===== src/rtl/proc_fsm_param_if.sv =====
// Instruction/status bundle for proc_fsm_param; master drives instructions and
// the debug read index, slave returns status, bus value and debug read data.
interface proc_fsm_param_if #(
  parameter int unsigned DATA_W = 8,
  parameter int unsigned NREGS  = 4
);
  localparam int unsigned IDX_W = $clog2(NREGS);

  logic              w;
  logic [2:0]        op;
  logic [IDX_W-1:0]  rx;
  logic [IDX_W-1:0]  ry;
  logic [DATA_W-1:0] din;
  logic              busy;
  logic              done;
  logic              err;
  logic              carry;
  logic              zero;
  logic [DATA_W-1:0] bus;
  logic [IDX_W-1:0]  dbg_sel;
  logic [DATA_W-1:0] dbg_data;

  modport master (
    output w, op, rx, ry, din, dbg_sel,
    input  busy, done, err, carry, zero, bus, dbg_data
  );

  modport slave (
    input  w, op, rx, ry, din, dbg_sel,
    output busy, done, err, carry, zero, bus, dbg_data
  );
endinterface


===== src/rtl/proc_fsm_param.sv =====
// Multi-cycle processor: control FSM, NREGS x DATA_W register file, A/G registers, shared bus.
// Define PROC_XOR_EN to make op 101 execute XOR; otherwise it is treated as illegal.
module proc_fsm_param #(
  parameter int unsigned DATA_W = 8,
  parameter int unsigned NREGS  = 4
) (
  input  logic             clk,
  input  logic             rst,
  proc_fsm_param_if.slave  p
);
  localparam int unsigned IDX_W = $clog2(NREGS);

  typedef enum logic [2:0] {
    S_IDLE, S_LOAD, S_MOVE, S_ALU_A, S_ALU_G, S_ALU_WB, S_ERR
  } state_t;

  state_t            r_state;
  state_t            w_next;

  logic [2:0]        r_op_q;
  logic [IDX_W-1:0]  r_rx_q;
  logic [IDX_W-1:0]  r_ry_q;
  logic [DATA_W-1:0] r_din_q;
  logic [DATA_W-1:0] r_a;
  logic [DATA_W-1:0] r_g;
  logic              r_carry_nxt;
  logic              r_carry;
  logic              r_zero;
  logic [DATA_W-1:0] r_regs [NREGS];

  logic              w_op_ok;
  logic              w_idx_ok;
  logic [DATA_W-1:0] w_bus;
  logic [DATA_W:0]   w_alu;

  // Legality is judged on the live inputs, so an illegal instruction goes straight to ERR.
  always_comb begin
    w_op_ok = 1'b0;
    case (p.op)
      3'b000, 3'b001, 3'b010, 3'b011, 3'b100: w_op_ok = 1'b1;
`ifdef PROC_XOR_EN
      3'b101: w_op_ok = 1'b1;
`endif
      default: w_op_ok = 1'b0;
    endcase
    w_idx_ok = (32'(p.rx) < NREGS) && (32'(p.ry) < NREGS);
  end

  always_comb begin
    w_next = r_state;
    case (r_state)
      S_IDLE: begin
        if (p.w) begin
          if (!(w_op_ok && w_idx_ok)) w_next = S_ERR;
          else if (p.op == 3'b000)    w_next = S_LOAD;
          else if (p.op == 3'b001)    w_next = S_MOVE;
          else                        w_next = S_ALU_A;
        end
      end
      S_ALU_A: w_next = S_ALU_G;
      S_ALU_G: w_next = S_ALU_WB;
      default: w_next = S_IDLE;
    endcase
  end

  always_comb begin
    w_bus = '0;
    case (r_state)
      S_LOAD:   w_bus = r_din_q;
      S_MOVE:   w_bus = r_regs[r_ry_q];
      S_ALU_A:  w_bus = r_regs[r_rx_q];
      S_ALU_G:  w_bus = r_regs[r_ry_q];
      S_ALU_WB: w_bus = r_g;
      default:  w_bus = '0;
    endcase
  end

  // One extra bit holds ADD carry-out or SUB borrow.
  always_comb begin
    w_alu = '0;
    case (r_op_q)
      3'b010: w_alu = {1'b0, r_a} + {1'b0, w_bus};
      3'b011: w_alu = {1'b0, r_a} - {1'b0, w_bus};
      3'b100: w_alu = {1'b0, r_a & w_bus};
`ifdef PROC_XOR_EN
      3'b101: w_alu = {1'b0, r_a ^ w_bus};
`endif
      default: w_alu = '0;
    endcase
  end

  always_ff @(posedge clk or posedge rst) begin
    if (rst) r_state <= S_IDLE;
    else     r_state <= w_next;
  end

  always_ff @(posedge clk or posedge rst) begin
    if (rst) begin
      r_op_q      <= '0;
      r_rx_q      <= '0;
      r_ry_q      <= '0;
      r_din_q     <= '0;
      r_a         <= '0;
      r_g         <= '0;
      r_carry_nxt <= 1'b0;
      r_carry     <= 1'b0;
      r_zero      <= 1'b0;
      for (int unsigned i = 0; i < NREGS; i++) r_regs[i] <= '0;
    end else begin
      if (r_state == S_IDLE && p.w) begin
        r_op_q  <= p.op;
        r_rx_q  <= p.rx;
        r_ry_q  <= p.ry;
        r_din_q <= p.din;
      end
      case (r_state)
        S_LOAD, S_MOVE: r_regs[r_rx_q] <= w_bus;
        S_ALU_A:        r_a <= w_bus;
        S_ALU_G: begin
          r_g         <= w_alu[DATA_W-1:0];
          r_carry_nxt <= w_alu[DATA_W];
        end
        S_ALU_WB: begin
          r_regs[r_rx_q] <= r_g;
          r_carry        <= r_carry_nxt;
          r_zero         <= (r_g == '0);
        end
        default: ;
      endcase
    end
  end

  assign p.busy     = (r_state != S_IDLE);
  assign p.done     = (r_state == S_LOAD) || (r_state == S_MOVE) ||
                      (r_state == S_ALU_WB) || (r_state == S_ERR);
  assign p.err      = (r_state == S_ERR);
  assign p.carry    = r_carry;
  assign p.zero     = r_zero;
  assign p.bus      = w_bus;
  assign p.dbg_data = (32'(p.dbg_sel) < NREGS) ? r_regs[p.dbg_sel] : '0;
endmodule


===== src/flat_wrapper.sv =====
// flat-port wrapper written by rule: the top's interface ports become plain ports
module proc_fsm_param_flat 
#(
  parameter int unsigned DATA_W = 8,
  parameter int unsigned NREGS  = 4
)
  (clk, rst, p_w, p_op, p_rx, p_ry, p_din, p_dbg_sel, p_busy, p_done, p_err, p_carry, p_zero, p_bus, p_dbg_data);
  proc_fsm_param_if #(.DATA_W(DATA_W), .NREGS(NREGS)) p_i ();
  input  logic clk;
  input  logic rst;
  input wire logic [$bits(p_i.w)-1:0] p_w;
  input wire logic [$bits(p_i.op)-1:0] p_op;
  input wire logic [$bits(p_i.rx)-1:0] p_rx;
  input wire logic [$bits(p_i.ry)-1:0] p_ry;
  input wire logic [$bits(p_i.din)-1:0] p_din;
  input wire logic [$bits(p_i.dbg_sel)-1:0] p_dbg_sel;
  output wire logic [$bits(p_i.busy)-1:0] p_busy;
  output wire logic [$bits(p_i.done)-1:0] p_done;
  output wire logic [$bits(p_i.err)-1:0] p_err;
  output wire logic [$bits(p_i.carry)-1:0] p_carry;
  output wire logic [$bits(p_i.zero)-1:0] p_zero;
  output wire logic [$bits(p_i.bus)-1:0] p_bus;
  output wire logic [$bits(p_i.dbg_data)-1:0] p_dbg_data;
  assign p_i.w = p_w;
  assign p_i.op = p_op;
  assign p_i.rx = p_rx;
  assign p_i.ry = p_ry;
  assign p_i.din = p_din;
  assign p_i.dbg_sel = p_dbg_sel;
  assign p_busy = p_i.busy;
  assign p_done = p_i.done;
  assign p_err = p_i.err;
  assign p_carry = p_i.carry;
  assign p_zero = p_i.zero;
  assign p_bus = p_i.bus;
  assign p_dbg_data = p_i.dbg_data;
  proc_fsm_param #(.DATA_W(DATA_W), .NREGS(NREGS)) u_core (.clk(clk), .rst(rst), .p(p_i));
endmodule

===== config.mk =====
export PLATFORM = asap7
export DESIGN_NAME = proc_fsm_param_flat
export DESIGN_NICKNAME = d
export VERILOG_FILES = /design/src/rtl/proc_fsm_param_if.sv /design/src/rtl/proc_fsm_param.sv /design/src/flat_wrapper.sv
export SDC_FILE = /design/constraint.sdc
export NUM_CORES = 1
export LEC_CHECK = 0
export BUFFER_PORTS_ARGS = -buffer_cell BUFx4_ASAP7_75t_R
export CAP_MARGIN = 20
export CORE_MARGIN = 1
export CORE_UTILIZATION = 50
export CORNER = WC
export DETAILED_ROUTE_END_ITERATION = 10
export HOLD_SLACK_MARGIN = 6.0
export MAX_ROUTING_LAYER = M5
export PLACE_DENSITY = 0.7
export SLEW_MARGIN = 5
export SYNTH_ARGS = -nofsm -noshare
export SYNTH_HDL_FRONTEND = slang
export SYNTH_SLANG_ARGS = --single-unit

===== constraint.sdc =====
# times in ps, capacitances in fF
create_clock -name clk -period 2480 [get_ports clk]
set_clock_uncertainty 5 [all_clocks]
set_input_delay 248 -clock clk [delete_from_list [all_inputs] [get_ports clk]]
set_output_delay 248 -clock clk [all_outputs]
set_load 3 [all_outputs]

==> key figures, run 1 <==
Status
  – Status: finished, final reports clean

Detailed routing
  – Vias/cell: around 7.3
  – Total wire length: 1530 um
  – Routed Antenna Nets: 0
  – Drc violations: 0
  – WL/cell: approximately 2.2 um
  – Initial DRT Pass Iterations: 4
  – Detailed-route via count: 5167
  – Initial DRC count: 145

Yosys
  – Netlist cell types: 35
  – Yosys reg bits: 69
  – Syn Std Cell Area: between 70 and 80 um2
  – Async SR Flop Fraction: 1.00
  – Ys Warns: 1
  – Seq/Total Area, Yosys: 0.370
  – Post-Syn Instances: 540
  – Mean Syn Cell Area: around 0.13 um2
  – Predominant post-synthesis flop cell: DFFASRHQNx1

Global routing
  – Overflow after GRT: 0
  – Number of global-route vias before repair: 4617
  – First-pass GRT wire length: roughly 2400 um
  – Largest net degree at the start of global routing: 39
  – Tot GR Track Use: 0.129

Floorplan
  – I/O pins: 41
  – Die W: roughly 14 um
  – Die Height: 13.9 um
  – Initial Util: 0.515
  – Core Area: ~140 um2
  – Die Area: 193 um2
  – FP Rows: 43

CTS
  – Clock Latency Late Sink: 94 ps
  – CTS tree: done
  – CTS H-Tree Depth: 3
  – CTS resizes: 0
  – Hold buffers post-CTS: 0
  – Postcts setup bufs: 0
  – CTS Buf Count: 9
  – Root buffer cell: BUFx4
  – Clock sinks: 69
  – Bufs on Longest Clock Path: 2
  – Worst-path clk slew: 36 ps

Setup path
  – Critical path required time: around 2500 ps
  – Cell chain of the critical path: BUFx2, NAND2x1, OA211x2, OA21x2, OR3x1, AND2x2, XNOR2x2, FAx1, INVx1, AND3x1, AOI221x1, AO22x1, AO32x1, OA22x2, AO221x1, XNOR2x1, OAI22x1
  – Slowest stage delay, CP: approximately 110 ps
  – Crit path max-delay family: compound AO/OA/AOI/OAI gates
  – Crit path arrival time: 1034 ps
  – Crit. End Element: register
  – CP Class: register to register
  – Peak fanout along the critical path: 35
  – Critical path's slowest cell: BUFx2
  – CP Buf/Inv Count: 2
  – Startpoint types: register

Place
  – Cell Count Post-Placement: around 690
  – DP Worst Slack: 1518 ps
  – Number of port buffers: 40
  – Routability Congestion: 0.661
  – Detailed placer's ending HPWL: 1130 um

Worst hold path
  – Hold crit path type: register to register

STA
  – Fmax: 1.02 GHz
  – Final min period: approximately 1000 ps
  – Slew Limit Fails: 0
  – Period utilisation layout: 0.395
  – RSZ-0062 raised after global routing: no
  – Slew @ Worst Pin: approximately 240 ps
  – Hold Violations, Final: 0
  – Setup tns final: 0 ps
  – WHS: 80.9 ps
  – Post-layout worst setup margin: 1501 ps
  – Final setup fails: 0
  – Max_slew headroom: 0.237

Finish
  – Diode count: 0
  – Post-route insts no fill: 709
  – Commonest non-fill, non-tap cell in the layout: NAND2x1
  – Most frequent cells in the layout: NAND2x1 (91), OA21x2 (72), DFFASRHQNx1 (69), TIEHIx1 (69), INVx1 (54)
  – Area grow syn2layout: 10.5%
  – Final #Nets: 640
  – Fraction of layout cells with a size suffix above 1: 0.343

Run
  – Maxcap violations: 0
-- cells in the mapped netlist, types with 5 or more instances --
| cell type | n | area share |
|---|---|---|
| NAND2x1 | 91 | 0.11 |
| OA21x2 | 72 | 0.10 |
| DFFASRHQNx1 | 69 | 0.37 |
| INVx1 | 55 | 0.034 |
| AO21x1 | 49 | 0.061 |
| OA211x2 | 45 | 0.074 |
| BUFx2 | 32 | 0.033 |
| NOR2x1 | 18 | 0.022 |
| OR3x1 | 14 | 0.017 |
| AND3x1 | 12 | 0.015 |
| XNOR2x2 | 10 | 0.023 |
| AND2x2 | 8 | 0.0099 |
| AO221x1 | 7 | 0.014 |
| AO32x1 | 7 | 0.012 |
| XOR2x2 | 7 | 0.016 |
| BUFx3 | 6 | 0.0074 |
| OR2x2 | 5 | 0.0062 |
-- metrics by stage --
step	util	area [um2]
finish	0.569	78.1
detailed placement	0.556	76.4
floorplan	-	73.6
global route	0.569	78.1
global placement	0.556	76.4
CTS	0.569	78.1
-- layout make-up --
cell class,count,area (um2)
repair buffers,43,4.30
fillers,752,59.2
tie cells,69,3.02
flip-flops and latches,69,26.2
clock buffers,12,1.34
inverters,56,2.49
well taps,86,2.51
multi-input cells,370,37.9
clock inverters,4,0.379
-- cells by family after synthesis --
family                     count (synthesis)  synth area share
xor gates and xnor gates                  19            0.0435
and+or+nand+nor                          153             0.191
AOI/OAI and AO/OA                        194             0.292
buffers and inverters                    100            0.0926
DFF                                       69             0.370
adders and majority gates                  4           0.00949
other                                      1          0.000619
-- metal layers --
metal	wire length [um]	part of all wire	GRT usage	up-vias
M7	0	0	-	-
M6	0	0	-	0
M5	45	0.029	0.0310	0
M4	144	0.094	0.0213	44
M3	712	0.47	0.180	350
M2	626	0.41	0.253	2849
M1	-	-	-	1924
-- sequential cells by signal, indices dropped and copies added, names as in the netlist --
register            count
u_core.r_regs          32
u_core.r_carry_nxt      1
u_core.r_din_q          8
u_core.r_state          3
u_core.r_ry_q           2
u_core.p.carry          1
u_core.r_g              8
u_core.r_rx_q           2
u_core.r_op_q           3
u_core.p.zero           1
u_core.r_a              8
-- path summary, 6_finish.rpt --
path | depth (start not counted) | startpoint | slack [ps] | to
setup / recovery | 17 | u_core.r_rx_q[1] | 1501 | u_core.r_carry_nxt
min in group asynchronous | 2 | rst | 193 | u_core.r_regs[3]
hold reg to reg | 1 | u_core.p.carry | 81 | u_core.p.carry
max in group asynchronous | 3 | rst | 2079 | u_core.r_g[6]
setup reg to reg | 17 | u_core.r_rx_q[1] | 1501 | u_core.r_carry_nxt
hold / removal | 1 | u_core.p.carry | 81 | u_core.p.carry
Power of run 1 is not shown: default switching activity piles up to over one toggle a cycle in this logic, so the estimate is an artifact.
==> run 2: changes to the inputs <==
==> constraint.sdc (replaced) <==
# times in ps, capacitances in fF
create_clock -name clk -period 940 [get_ports clk]
set_clock_uncertainty 5 [all_clocks]
set_input_delay 94 -clock clk [delete_from_list [all_inputs] [get_ports clk]]
set_output_delay 94 -clock clk [all_outputs]
set_load 3 [all_outputs]
==> run 2 against run 1 <==
Compared with the run above: sequential share of layout area is 0.36 points lower; final cell count grew 1.6%; die area unchanged; design area rose by 1.1%; largest cell class unchanged.
==> key figures, run 2 (same netlist as run 1, synthesis figures left out) <==
Setup path
  – Startpoint types: register
  – Critical path required time: around 990 ps
  – CP Class: register to register
  – Crit path arrival time: about 930 ps
  – Crit. End Element: register
  – Peak fanout along the critical path: 23

STA
  – Final min period: 877 ps
  – RSZ-0062 raised after global routing: no
  – Final setup fails: 0
  – Fmax: between 1 and 1.5 GHz
  – Slew Limit Fails: 0
  – Max_slew headroom: 0.232
  – Slew @ Worst Pin: 246 ps
  – Hold Violations, Final: 0
  – Period utilisation layout: 0.933
  – Setup tns final: 0 ps

Place
  – Number of port buffers: 40
  – Detailed placer's ending HPWL: 1140 um
  – Cell Count Post-Placement: 705
  – Routability Congestion: slightly above 0.6

Finish
  – Post-route insts no fill: between 700 and 800
  – Final #Nets: 652
  – Max FFs per register: 32
  – Fraction of layout cells with a size suffix above 1: 0.355
  – Commonest non-fill, non-tap cell in the layout: NAND2x1
  – Area grow syn2layout: 11.7%
  – Most frequent cells in the layout: NAND2x1 (91), OA21x2 (72), DFFASRHQNx1 (69), TIEHIx1 (69), INVx1 (54)
  – Diode count: 0
  – Top reg by flops: u_core.r_regs
  – Final core occ: 0.575
  – Fill cell count: 771

CTS
  – CTS resizes: 0
  – Worst-path clk slew: 35 ps
  – Clock sinks: 69
  – Postcts setup bufs: 0
  – Clock Latency Late Sink: a little over 90 ps
  – Root buffer cell: BUFx4
  – Bufs on Longest Clock Path: 2
  – CTS tree: done
  – CTS H-Tree Depth: 3
  – Hold buffers post-CTS: 0
  – CTS Buf Count: 9

Floorplan
  – Die Area: between 150 and 200 um2
  – Initial Util: 0.515
  – I/O pins: 41
  – Die Height: 13.9 um
  – FP Rows: 43
  – Die W: around 14 um
  – Core Area: ~140 um2

Status
  – Status: finished, final reports clean

Run
  – Maxcap violations: 0

Detailed routing
  – WL/cell: 2.17 um
  – Drc violations: 0
  – Initial DRC count: 163
  – Routed Antenna Nets: 0
  – Total wire length: 1560 um
  – Detailed-route via count: 5271
  – Vias/cell: 7.32
  – Initial DRT Pass Iterations: 5

Global routing
  – Number of global-route vias before repair: 4746
  – First-pass GRT wire length: roughly 2400 um
  – Tot GR Track Use: 0.131
  – Largest net degree at the start of global routing: 51
  – Overflow after GRT: 0

Worst hold path
  – Hold crit path type: input port to register
## run 2: cell types whose count changed in the layout (fill, tap and decap cells not counted)
cell    delta
BUFx6f     +1
INVx3      +2
BUFx3      +1
BUFx10     +1
BUFx8      -1
BUFx2     +10
INVx5      -2
INVx4      -1
## run 2: worst paths after layout
path / cells after the start / from / end / slack [ps]
setup / recovery: 14 / u_core.r_ry_q[1] / u_core.r_carry_nxt / 63
hold / removal: 2 / p_din[7] / u_core.r_din_q[7] / 37
max in group asynchronous: 3 / rst / u_core.r_g[6] / 681
setup reg to reg: 14 / u_core.r_ry_q[1] / u_core.r_carry_nxt / 63
min in group asynchronous: 2 / rst / u_core.r_regs[3] / 57
hold reg to reg: 1 / u_core.r_carry_nxt / u_core.r_carry_nxt / 80
## run 2: metrics by stage
| stage | hold slack [ps] | instance area [um2] | setup WS (ps) |
|---|---|---|---|
| after global placement | 80.5 | 77.4 | 89.7 |
| after detailed placement | 77.7 | 77.4 | 75.2 |
| after global routing | 30.2 | 79.0 | 44.0 |
| final | 36.6 | 79.0 | 63.2 |
| after CTS | 33.7 | 79.0 | 70.2 |
| after floorplan | 73.8 | 73.6 | 52.6 |
## run 2: final cells by class
cell class                      count  area (um2)  share of cell area
Sequential cell                    69        26.2               0.331
Inverter                           56        2.49              0.0316
Multi-Input combinational cell    370        37.9               0.480
Tap cell                           86        2.51              0.0318
Clock buffer                       12        1.37              0.0174
Timing Repair Buffer               55        5.26              0.0667
Tie cell                           69        3.02              0.0382
Clock inverter                      3       0.233             0.00295
## run 2: metal layers
metal / routed length [um] / GRT usage / vias up
M1: - / - / 1946
M2: 587 / 0.241 / 2932
M3: 776 / 0.197 / 353
M4: 158 / 0.0244 / 40
M5: 37 / 0.0287 / 0
M6: 0 / - / 0
M7: 0 / - / -
## run 2: critical path, cell delays in order, from the launching register on
cell         delay (ps)
DFFASRHQNx1         150
BUFx3                93
NAND2x1              22
OA211x2              56
AO21x1               34
AO221x1              49
BUFx2                53
OA33x2               66
XOR2x2               54
AO22x1               53
AO32x1               50
OA22x2               39
AO221x1              54
XNOR2x1              36
OAI22x1              22
Power of run 2 is left out for the same reason.
==> run 3: changes to the inputs <==
--- a/config.mk
+++ b/config.mk
@@ -7,9 +7,9 @@
 export LEC_CHECK = 0
 export BUFFER_PORTS_ARGS = -buffer_cell BUFx4_ASAP7_75t_R
 export CAP_MARGIN = 20
-export CORE_MARGIN = 1
 export CORE_UTILIZATION = 50
 export CORNER = WC
+export CTS_BUF_LIST = BUFx4_ASAP7_75t_R BUFx8_ASAP7_75t_R BUFx16f_ASAP7_75t_R
 export DETAILED_ROUTE_END_ITERATION = 10
 export HOLD_SLACK_MARGIN = 6.0
 export MAX_ROUTING_LAYER = M5
==> run 3 against run 2 <==
Compared with the run above: largest cell class unchanged; clock-buffer cell count down 1; core utilization decreased by 0.085 points; non-clock buffer count did not move.
==> key figures, run 3 (same netlist as run 1, synthesis figures left out) <==
Status
  – Status: finished, final reports clean

Detailed routing
  – Detailed-route via count: around 5300
  – Vias/cell: 7.32
  – Initial DRT Pass Iterations: 4
  – WL/cell: ~2.2 um
  – Initial DRC count: 163
  – Drc violations: 0
  – Total wire length: 1560 um
  – Routed Antenna Nets: 0

Floorplan
  – I/O pins: around 40
  – Die Height: 13.9 um
  – Die W: between 10 and 15 um
  – Die Area: roughly 190 um2
  – Core Area: ~140 um2
  – Initial Util: 0.515
  – FP Rows: 43

Global routing
  – Tot GR Track Use: 0.131
  – Number of global-route vias before repair: 4745
  – Overflow after GRT: 0
  – Largest net degree at the start of global routing: 51
  – First-pass GRT wire length: 2450 um

CTS
  – CTS H-Tree Depth: 3
  – Clock Latency Late Sink: 94 ps
  – Clock sinks: 69
  – CTS Buf Count: 9
  – Bufs on Longest Clock Path: 2
  – CTS resizes: 0
  – Root buffer cell: BUFx4
  – Hold buffers post-CTS: 0
  – CTS tree: done
  – Worst-path clk slew: between 30 and 40 ps
  – Postcts setup bufs: 0

Finish
  – Max FFs per register: 32
  – Most frequent cells in the layout: NAND2x1 (91), OA21x2 (72), DFFASRHQNx1 (69), TIEHIx1 (69), INVx1 (54)
  – Final #Nets: about 650
  – Commonest non-fill, non-tap cell in the layout: NAND2x1
  – Fraction of layout cells with a size suffix above 1: 0.355
  – Diode count: 0
  – Area grow syn2layout: 11.6%
  – Fill cell count: 772
  – Multi-input logic area: 37.9 um2
  – Register area: 26.2 um2
  – Top reg by flops: u_core.r_regs

Place
  – Number of port buffers: 40
  – Routability Congestion: 0.617
  – Detailed placer's ending HPWL: 1140 um

STA
  – Final min period: 877 ps
  – Setup tns final: 0 ps
  – Slew Limit Fails: 0
  – Slew @ Worst Pin: 246 ps
  – Period utilisation layout: 0.933
  – RSZ-0062 raised after global routing: no
  – Max_slew headroom: 0.231
  – Hold Violations, Final: 0
  – Final setup fails: 0
  – Fmax: approximately 1.1 GHz

Worst hold path
  – Hold crit path type: input port to register
  – Hold_sp: p_din[7]

Setup path
  – R2r setup slk: around 63 ps
  – Peak fanout along the critical path: 23
  – Crit. End Element: register
  – Critical path required time: between 900 and 1000 ps
  – Crit path arrival time: between 900 and 1000 ps
  – Worst r2r src: u_core.r_ry_q[1]
  – CP Class: register to register
  – CP Launch Point: u_core.r_ry_q[1]
  – Startpoint types: register

Run
  – Maxcap violations: 0
==> run 3: area by class of cell <==
class                           instances  area share
Tap cell                               86      0.0318
Timing Repair Buffer                   55      0.0668
Clock buffer                           11      0.0152
Tie cell                               69      0.0383
Sequential cell                        69       0.332
Multi-Input combinational cell        370       0.481
Inverter                               56      0.0316
Clock inverter                          4     0.00370
==> run 3: layer usage <==
metal  vias to the layer above  GRT usage  wire, um
M7                           -          -         0
M6                           0          -         0
M5                           0     0.0300        38
M4                          41     0.0244       162
M3                         337      0.197       776
M2                        2949      0.241       585
M1                        1946          -         -
==> run 3: critical path: stages (launching register included) <==
cell and delay (ps):
DFFASRHQNx1 150, BUFx3 93, NAND2x1 22, OA211x2 56, AO21x1 34, AO221x1 49
BUFx2 53, OA33x2 66, XOR2x2 54, AO22x1 53, AO32x1 50, OA22x2 39
AO221x1 54, XNOR2x1 36, OAI22x1 22
==> run 3: worst paths after layout <==
check | endpoint | cells past startpoint
max in group asynchronous | u_core.r_g[6] | 3
min in group asynchronous | u_core.r_regs[3] | 2
hold reg to reg | u_core.r_carry_nxt | 1
hold / removal | u_core.r_din_q[7] | 2
setup / recovery | u_core.r_carry_nxt | 14
setup reg to reg | u_core.r_carry_nxt | 14
==> run 3: stage by stage <==
step	instances	cell area, um2	setup slack, ps	hold WS (ps)	utilization
after CTS	720	78.8	70.2	33.3	0.574
after global routing	720	78.8	44.0	29.5	0.574
final	720	78.8	63.3	36.5	0.574
after detailed placement	705	77.4	75.2	77.7	0.563
after global placement	705	77.4	89.7	80.5	0.563
after floorplan	608	73.6	52.6	73.8	-
Power of run 3 is left out for the same reason.
